## src/rtl/biquad_coeff_sequencer.sv

```systemverilog
// Coefficient load sequencer for the biquad DSP cascades.
// Software fills per-channel shadow registers and then commits a channel mask.
// The block then shifts each selected channel's coefficients out on a shared
// data bus, using per-channel write and update strobes.
//
// Ports:
//   clk, rst        clock, asynchronous active-high reset
//   reg_wr_i        shadow write strobe (accepted only while idle)
//   reg_addr_i      shadow address = chan*NCOEFF + idx
//   reg_dat_i       shadow write data
//   commit_i        start a load of the channels in commit_mask_i
//   commit_mask_i   channels to load, sampled together with commit_i
//   err_clr_i       clears the sticky error flag
//   busy_o          sequence in progress
//   done_o          one-cycle pulse at the end of a sequence
//   err_o           sticky: dropped write/commit or out-of-range address
//   coeff_dat_o     shared coefficient bus, lags coeff_wr_o by one cycle
//   coeff_wr_o      per-channel coefficient shift strobe
//   coeff_update_o  per-channel coefficient apply strobe
module biquad_coeff_sequencer #(
  parameter int unsigned NCHAN      = 8,
  parameter int unsigned NCOEFF     = 2,
  parameter int unsigned CBITS      = 18,
  parameter int unsigned UPDATE_GAP = 1,
  parameter int unsigned ADDR_W     = $clog2(NCHAN * NCOEFF)
) (
  input  logic              clk,
  input  logic              rst,
  input  logic              reg_wr_i,
  input  logic [ADDR_W-1:0] reg_addr_i,
  input  logic [CBITS-1:0]  reg_dat_i,
  input  logic              commit_i,
  input  logic [NCHAN-1:0]  commit_mask_i,
  input  logic              err_clr_i,
  output logic              busy_o,
  output logic              done_o,
  output logic              err_o,
  output logic [CBITS-1:0]  coeff_dat_o,
  output logic [NCHAN-1:0]  coeff_wr_o,
  output logic [NCHAN-1:0]  coeff_update_o
);

  localparam int unsigned NREG = NCHAN * NCOEFF;
  localparam int unsigned CH_W = (NCHAN > 1) ? $clog2(NCHAN) : 1;
  localparam int unsigned K_W  = (NCOEFF > 1) ? $clog2(NCOEFF) : 1;
  localparam int unsigned G_W  = 4;

  typedef enum logic [2:0] {
    S_IDLE,
    S_SELECT,
    S_LOAD,
    S_GAP,
    S_UPDATE,
    S_FINISH
  } state_e;

  state_e             state_q, state_d;
  logic [NCHAN-1:0]   mask_q, mask_d;
  logic [CH_W-1:0]    chan_q, chan_d;
  logic [K_W-1:0]     cnt_q, cnt_d;
  logic [G_W-1:0]     gap_q, gap_d;
  logic [CBITS-1:0]   shadow_q [NREG];
  logic [CBITS-1:0]   shadow_d [NREG];

  logic               busy_q, busy_d;
  logic               done_q, done_d;
  logic               err_q, err_d;
  logic [CBITS-1:0]   dat_q, dat_d;
  logic [NCHAN-1:0]   wr_q, wr_d;
  logic [NCHAN-1:0]   upd_q, upd_d;

  logic [CH_W-1:0]    sel_chan;
  logic [ADDR_W-1:0]  rd_addr;
  logic               addr_ok;
  logic               err_set;

  // Lowest-numbered channel still pending in the latched mask.
  always_comb begin
    sel_chan = '0;
    for (int i = int'(NCHAN) - 1; i >= 0; i--) begin
      if (mask_q[i]) sel_chan = CH_W'(i);
    end
  end

  assign rd_addr = ADDR_W'(32'(chan_q) * NCOEFF + 32'(cnt_q));
  assign addr_ok = 32'(reg_addr_i) < NREG;

  // Next state, shadow update, and next-cycle output decode.
  always_comb begin
    state_d  = state_q;
    mask_d   = mask_q;
    chan_d   = chan_q;
    cnt_d    = cnt_q;
    gap_d    = gap_q;
    dat_d    = dat_q;
    shadow_d = shadow_q;
    err_set  = 1'b0;
    wr_d     = '0;
    upd_d    = '0;

    // Shadow writes land only while idle; busy_q is low in IDLE and FINISH.
    if (reg_wr_i) begin
      if (busy_q || !addr_ok) err_set = 1'b1;
      else shadow_d[reg_addr_i] = reg_dat_i;
    end
    if (commit_i && busy_q) err_set = 1'b1;

    unique case (state_q)
      S_IDLE, S_FINISH: begin
        state_d = S_IDLE;
        if (commit_i && (commit_mask_i != '0)) begin
          mask_d  = commit_mask_i;
          state_d = S_SELECT;
        end
      end
      S_SELECT: begin
        chan_d  = sel_chan;
        mask_d  = mask_q & ~(NCHAN'(1) << sel_chan);
        cnt_d   = '0;
        state_d = S_LOAD;
      end
      S_LOAD: begin
        // The cascade captures B one cycle after its write enable.
        dat_d = shadow_q[rd_addr];
        if (cnt_q == K_W'(NCOEFF - 1)) begin
          gap_d   = '0;
          state_d = S_GAP;
        end else begin
          cnt_d = cnt_q + K_W'(1);
        end
      end
      S_GAP: begin
        if (gap_q == G_W'(UPDATE_GAP - 1)) state_d = S_UPDATE;
        else gap_d = gap_q + G_W'(1);
      end
      S_UPDATE: begin
        state_d = (mask_q != '0) ? S_SELECT : S_FINISH;
      end
      default: state_d = S_IDLE;
    endcase

    // Outputs are registered copies of what the next state implies.
    busy_d = (state_d == S_SELECT) || (state_d == S_LOAD) ||
             (state_d == S_GAP) || (state_d == S_UPDATE);
    done_d = (state_d == S_FINISH);
    if (state_d == S_LOAD)   wr_d  = NCHAN'(1) << chan_d;
    if (state_d == S_UPDATE) upd_d = NCHAN'(1) << chan_d;

    // A new error in the same cycle as a clear takes priority.
    if (err_set)        err_d = 1'b1;
    else if (err_clr_i) err_d = 1'b0;
    else                err_d = err_q;
  end

  // State, shadow array and output registers.
  always_ff @(posedge clk or posedge rst) begin
    if (rst) begin
      state_q <= S_IDLE;
      mask_q  <= '0;
      chan_q  <= '0;
      cnt_q   <= '0;
      gap_q   <= '0;
      busy_q  <= 1'b0;
      done_q  <= 1'b0;
      err_q   <= 1'b0;
      dat_q   <= '0;
      wr_q    <= '0;
      upd_q   <= '0;
      for (int i = 0; i < int'(NREG); i++) shadow_q[i] <= '0;
    end else begin
      state_q  <= state_d;
      mask_q   <= mask_d;
      chan_q   <= chan_d;
      cnt_q    <= cnt_d;
      gap_q    <= gap_d;
      busy_q   <= busy_d;
      done_q   <= done_d;
      err_q    <= err_d;
      dat_q    <= dat_d;
      wr_q     <= wr_d;
      upd_q    <= upd_d;
      shadow_q <= shadow_d;
    end
  end

  assign busy_o         = busy_q;
  assign done_o         = done_q;
  assign err_o          = err_q;
  assign coeff_dat_o    = dat_q;
  assign coeff_wr_o     = wr_q;
  assign coeff_update_o = upd_q;

endmodule

```

## config.mk

```make
export PLATFORM = ihp-sg13g2
export DESIGN_NAME = biquad_coeff_sequencer
export DESIGN_NICKNAME = d
export VERILOG_FILES = /design/src/rtl/biquad_coeff_sequencer.sv
export SDC_FILE = /design/constraint.sdc
export NUM_CORES = 1
export LEC_CHECK = 0
export BUFFER_PORTS_ARGS = -buffer_cell sg13g2_buf_2
export CAP_MARGIN = 10
export CORE_UTILIZATION = 35
export DETAILED_ROUTE_END_ITERATION = 10
export PLACE_DENSITY = 0.52
export SLEW_MARGIN = 20
export SYNTH_ARGS = -nofsm -noshare
export SYNTH_HDL_FRONTEND = slang
export SYNTH_SLANG_ARGS = --single-unit
```

## constraint.sdc

```tcl
create_clock -name clk -period 7.2 [get_ports clk]
set_input_delay 1.08 -clock clk [delete_from_list [all_inputs] [get_ports clk]]
set_output_delay 1.08 -clock clk [all_outputs]
set_load 0.03 [all_outputs]
```

==> results.cfg, run 1 <==
[power]
power_frac_clock_pct = 26.4
ir_drop_uv = 2550
sequentialPowerShare_pct = 53.7
power_uw = 6570
comb_power_share_pct = 20.0
p_int_uw = 5220
leakage_uw = 3.30
switching_power_uw = 1350
powerDensity_mw_per_mm2 = 206
p_sw_share_pct = 20.6

[layout]
num-fill-cells = 4633
fin_nets = 1291
antenna_cells = 0
area_growth_pct = 11.8
final_area_mm2 = 0.0319
drive_gt1_share_pct = 11.8

[global_routing]
grt_max_degree = 9
antenna_found_initial = 0
first_global_vias = 10205
track_usage_pct = 6.91
grt_overflow = 0
grt_pass1_wl_mm = 81.3

[critical_path]
rrSetupSlack_ns = 4.96
r2r_cells = 5
cp_max_fo = 7
critPathCaptureType = register
required_ns = 7.35
slowest_delay_ns = 0.94
startpoint_type = primary input
path_class = in -> reg
cp_slowest_cell = nor4_1
cp_common_cell = buf_1
regToRegStartpoint = busy_o$_DFF_PP0_
r2r_end = shadow_q[59]$_DFFE_PP0P_
path_cells = buf_2 -> nand2b_1 -> nor4_1 -> buf_1 -> buf_1 -> mux2_1
arrival_ns = 3.02

[timing]
drv_slew = 0
final_hold_viol_count = 0
max-slew-margin-rel_pct = 53.1
setup_viol = 0
fin_setup_tns_ns = 0
drv_fanout = 0
finalClockSkew_ns = 0.00564
rsz0062_at_grt = no
worst_pin_slew_ns = 1.18
min_period_over_period_pct = 39.8
period_needed_ns = 2.87
clock.fmax_ghz = 0.349

[synth]
synth_comb_area_leader = multiplexers
synth_area_leaders = dfrbpq_1 59%, mux2_1 20%, mux4_1 9.3%
ys.warnings.count = 1
synth-simple-area-share_pct = 4.76
synth_seq_cells = 344
synth-xor-area-share_pct = 0
yosysTopAreaCell = dfrbpq_1
synth_compound_area_share_pct = 2.64
synth_top_area_share_pct = 59.1
synth_cell_type_count = 32
syn_nets = 1104
muxShareOfSynthArea_pct = 29.4
synth_cells = 1069
syn_avg_cell_area_um2 = 26.7
syn-cell-area_mm2 = 0.0285
ys_seq_area_share_pct = 59.1

[detailed_routing]
route.detailed.drc = 0
num_vias = 9157
first_iter_violations = 406
dr.pass1.iters = 4
vias_per_cell = 7.27
ant_nets = 0
finalWirelength_mm = 54.4
wire_per_inst_um = 43.2

[clock_tree]
hold_buffers = 0
cts_buffers = 52
clockRootBuffer = buf_16
cts_tree = built
clockBufferDepth = 3
cts_resized = 0
clkLatencyLatePin_ns = 0.27
cts.reportedPaths.clkPinSlew_ns = 0.03
clock-sinks = 344
cts_setup_buffers = 0
cts.htree.levels = 3

[placed_design]
placed_cell_area_mm2 = 0.0293
post-dp-hpwl_mm = 39.5
place_congestion = 0.437
placement.io_buffers = 71

[floorplanning]
num_rows = 75
tap_cells = 0
die_h_um = 321
design.core.area_mm2 = 0.0808
dieArea_mm2 = 0.103
initial_core_util_pct = 35.3
io_pins = 72
die_w_um = 321

[hold_path]
min_path_cells = 2
min_to = coeff_dat_o[17]$_DFFE_PP0P_
hp-class = reg -> reg
min_from = coeff_dat_o[17]$_DFFE_PP0P_

[run]
drv_cap = 0

[run_status]
status = complete, no violations
[worst max path at each step]
stage                   from                       end  slack (ns)
floorplan                rst          busy_o$_DFF_PP0_        0.12
detailed placement  reg_wr_i  shadow_q[55]$_DFFE_PP0P_        3.97
finish              reg_wr_i  shadow_q[59]$_DFFE_PP0P_        4.33
global route        reg_wr_i  shadow_q[59]$_DFFE_PP0P_        4.13
CTS                 reg_wr_i  shadow_q[59]$_DFFE_PP0P_        4.27
global placement    reg_wr_i  shadow_q[60]$_DFFE_PP0P_        4.07
[Yosys cell counts]
| cell type | instances |
|---|---|
| a21o_1 | 1 |
| a21oi_1 | 8 |
| a221oi_1 | 3 |
| a22oi_1 | 20 |
| and2_1 | 11 |
| and3_1 | 3 |
| buf_1 | 45 |
| buf_2 | 26 |
| buf_4 | 33 |
| buf_8 | 2 |
| dfrbpq_1 | 344 |
| inv_1 | 12 |
| inv_2 | 1 |
| inv_4 | 2 |
| mux2_1 | 315 |
| mux4_1 | 70 |
| nand2_1 | 20 |
| nand2_2 | 2 |
| nand2b_1 | 11 |
| nand2b_2 | 3 |
| nand3_1 | 9 |
| nand4_1 | 1 |
| nor2_1 | 30 |
| nor2_2 | 2 |
| nor2b_1 | 10 |
| nor3_1 | 19 |
| nor3_2 | 5 |
| nor4_1 | 3 |
| nor4_2 | 6 |
| o21ai_1 | 45 |
| or2_1 | 5 |
| or3_1 | 2 |
[flip-flops by register name, summed over array words and instances (netlist names), 3 cells and up]
signal / cells
coeff_dat_o: 18
shadow_q: 288
state_q: 3
coeff_wr_o: 8
mask_q: 8
gap_q: 4
coeff_update_o: 8
chan_q: 3
[layout make-up]
cell class	instances	area, µm²	area share (%)
Timing Repair Buffer	239	1860	5.84
Clock buffer	57	2590	8.11
Inverter	15	94.3	0.296
Multi-Input combinational cell	604	10500	32.9
Sequential cell	344	16900	52.8
[worst max-delay path: cells and delay by family]
kind	cells	cell delay (ns)
and+or+nand+nor	2	1.06
buffers and inverters	3	0.68
muxes	1	0.20
[through the flow]
stage	std cells	util [%]	hold WS, ns	setup WS, ns
CTS	1259	39.5	0.316	4.27
floorplan	1069	-	0.295	0.118
detailed placement	1202	36.3	0.309	3.97
global route	1259	39.5	0.320	4.13
finish	1259	39.5	0.313	4.33
global placement	1202	36.3	0.282	4.07
[power by group through the flow]
stage	Clock, µW	Sequential (µW)	Combinational [µW]
5_1_grt	1810	3570	1420
6_report	1730	3530	1310
4_1_cts	1740	3530	1330
3_3_place_gp	0	3550	1320
3_5_place_dp	0	3550	1320
2_1_floorplan	0	3560	1030
[layer usage]
layer | wire [µm] | share of wire (%) | GRT usage, %
Metal3 | 25700 | 47 | 11.7
Metal2 | 28100 | 52 | 16.3
Metal5 | 0 | 0 | 0
Metal4 | 591 | 1.1 | 0.0207
[layout by cell type, fill, tap and decap left out, drive strengths merged, types with 2 or more instances in the layout]
cell    netlist  final
nand3         9      9
or3           2      2
nor2b        10     10
nor4          9      9
a22oi        20     20
inv          15     15
nand2b       14     14
dfrbpq      344    344
a221oi        3      3
and2         11     11
nor3         24     24
buf         106    296
o21ai        45     45
nand2        22     22
a21oi         8      8
nor2         32     32
mux2        315    315
mux4         70     70
or2           5      5
and3          3      3
[logic make-up after synthesis]
| family | Yosys count |
|---|---|
| compound gates | 77 |
| buf+inv | 121 |
| flops | 344 |
| mux | 385 |
| simple gates | 142 |
Power figures use the tool's default switching activity.
==> run 2, diff against run 1 <==
Settings changed: ABC_AREA set to 1, PLACE_DENSITY 0.52 to 0.5.
Clock period 7.2 ns to 2.95 ns, I/O delays scaled along.
==> results.cfg, run 2 <==
[run_status]
status = complete, no violations

[global_routing]
grt_overflow = 0
grt_max_degree = 9
track_usage_pct = 8.10
first_global_vias = 14002
grt_pass1_wl_mm = 101
antenna_found_initial = 0

[power]
powerDensity_mw_per_mm2 = 508
ir_drop_uv = 25300
p_int_uw = 12500
sequentialPowerShare_pct = 52.7
leakage_uw = 3.31
power_frac_clock_pct = 25.1
p_sw_share_pct = 25.8
switching_power_uw = 4360
comb_power_share_pct = 22.2

[layout]
layout_commonest_cell = o21ai_1
final_cell_mix = 403 x o21ai_1, 351 x nand2_1, 344 x dfrbpq_1
drive_gt1_share_pct = 7.59
largest_reg_flops = 288
finalNonFillerCells = 2095
fin_nets = 2127
top_register = shadow_q
antenna_cells = 0
area_growth_pct = 11.8

[synth]
syn-cell-area_mm2 = 0.0297
ys_seq_area_share_pct = 56.7
synth-xor-area-share_pct = 0.0488
synth_compound_area_share_pct = 16.8
muxShareOfSynthArea_pct = 0.0610
synth_comb_area_leader = simple AND/OR/NAND/NOR gates
synth_seq_cells = 344
syn_nets = 1886
synth_ff_type = dfrbpq_1
ys.warnings.count = 1
yosysTopAreaCell = dfrbpq_1
yosysMostFrequentCell = o21ai_1
synth_cells = 1851
synth_top_area_share_pct = 56.7
synth_cell_type_count = 29
syn_avg_cell_area_um2 = 16.1
synth_area_leaders = dfrbpq_1 57%, o21ai_1 12%, nand2_1 8.6%
synth-simple-area-share_pct = 18.0
synth_common_cells = 403 x o21ai_1, 351 x nand2_1, 344 x dfrbpq_1

[floorplanning]
die_h_um = 327
io_pins = 72
dieArea_mm2 = 0.107
num_rows = 76
initial_core_util_pct = 35.6
design.core.area_mm2 = 0.0836
tap_cells = 0
die_w_um = 327

[detailed_routing]
finalWirelength_mm = 65.8
route.detailed.drc = 0
dr.pass1.iters = 4
wire_per_inst_um = 31.4
num_vias = 13346
ant_nets = 0
vias_per_cell = 6.37
first_iter_violations = 546

[critical_path]
cp_slowest_cell = dfrbpq_1
cp_num_buf_inv = 4
path_cells = buf_1 -> buf_1 -> buf_1 -> buf_1 -> a21oi_1 -> o21ai_1 -> nand3_1 -> nand3_1 -> and2_1 -> a21oi_1
path_delay_family = buffers and inverters
critPathCaptureType = register
arrival_ns = 1.93
required_ns = 3.10
cp_common_cell = buf_1
cp_max_fo = 8
startpoint_type = register
path_class = reg -> reg
slowest_delay_ns = 0.28

[clock_tree]
cts_buffers = 52
cts_setup_buffers = 0
cts.reportedPaths.clkPinSlew_ns = 0.03
clockBufferDepth = 3
clock-sinks = 344
clockRootBuffer = buf_16
clkLatencyLatePin_ns = 0.28
cts_resized = 0
hold_buffers = 0
cts_tree = built
cts.htree.levels = 3

[placed_design]
place_congestion = 0.456
placement.io_buffers = 71
dp.cells = 2038
post-dp-hpwl_mm = 49.2

[timing]
drv_fanout = 0
setup_viol = 0
fin_setup_tns_ns = 0
finalClockSkew_ns = 0.00618
max-slew-margin-rel_pct = 81.5
rsz0062_at_grt = no
drv_slew = 0
min_period_over_period_pct = 60.2
final_hold_viol_count = 0
period_needed_ns = 1.77
clock.fmax_ghz = 0.564
worst_pin_slew_ns = 0.465

[run]
drv_cap = 0

[hold_path]
hp-class = reg -> reg
==> run 2: cell types whose count changed after synthesis, moves of 15 or more <==
cell      change
a21oi_1     +124
buf_8        +15
o21ai_1     +358
mux4_1       -70
nand2_1     +331
buf_2        +35
inv_1       +128
nand2b_1     +66
nand3_1     +134
mux2_1      -314
==> run 2: worst paths after layout <==
kind | startpoint | endpoint | slack, ns | cells past startpoint
min in group asynchronous | rst | shadow_q[239]$_DFFE_PP0P_ | 0.42 | 2
max in group asynchronous | rst | coeff_update_o[1]$_DFF_PP0_ | 1.60 | 6
min | shadow_q[282]$_DFFE_PP0P_ | shadow_q[282]$_DFFE_PP0P_ | 0.29 | 2
max | cnt_q$_DFFE_PP0P_ | coeff_dat_o[8]$_DFFE_PP0P_ | 1.18 | 10
max reg2reg | cnt_q$_DFFE_PP0P_ | coeff_dat_o[8]$_DFFE_PP0P_ | 1.18 | 10
min reg2reg | shadow_q[282]$_DFFE_PP0P_ | shadow_q[282]$_DFFE_PP0P_ | 0.29 | 2
==> run 2: area by class of cell <==
type | count | area [µm²]
fill | 5242 | 50300
multi-input combinational | 1209 | 10400
clock buffer | 57 | 2590
sequential | 344 | 16900
inverter | 148 | 836
timing repair buffer | 337 | 2600
==> run 2: cells by family (layout without fill, tap and decap cells) <==
logic type             Yosys count  after routing
buffers and inverters          298            542
AND/OR/NAND/NOR                661            661
flip-flops                     344            344
AO/OA/AOI/OAI                  546            546
multiplexers                     1              1
XOR/XNOR                         1              1
==> run 2: worst register-to-register path, stage by stage, from the launching register on <==
cell and delay, ns:
dfrbpq_1 0.28, buf_1 0.23, buf_1 0.26, buf_1 0.22
buf_1 0.20, a21oi_1 0.06, o21ai_1 0.05, nand3_1 0.10
nand3_1 0.08, and2_1 0.10, a21oi_1 0.07
==> run 2: power by group through the flow <==
stage | Combinational, µW | Sequential [µW] | Clock, µW
global route | 4280 | 9010 | 4450
floorplan | 2670 | 8920 | 0
finish | 3750 | 8900 | 4250
global placement | 3720 | 8940 | 0
CTS | 3770 | 8900 | 4280
detailed placement | 3750 | 8940 | 0
==> run 2: routing by layer <==
layer | wire length (µm) | up-vias | global-route usage [%]
Metal2 | 33000 | 6348 | 18.5
Metal5 | 0 | - | 0
Metal3 | 32100 | 112 | 14.3
Metal1 | - | 6886 | -
Metal4 | 680 | 0 | 0
==> run 2: per-stage QoR <==
step | setup WS, ns | util (%) | instance area (µm²) | power, µW | hold slack, ns
finish | 1.18 | 39.8 | 33300 | 16900 | 0.286
global route | 0.986 | 39.8 | 33300 | 17700 | 0.245
CTS | 1.13 | 39.8 | 33300 | 17000 | 0.246
detailed placement | 1.01 | 36.7 | 30700 | 12700 | 0.279
global placement | 1.05 | 36.7 | 30700 | 12700 | 0.275
floorplan | 0.807 | - | 29800 | 11600 | 0.265
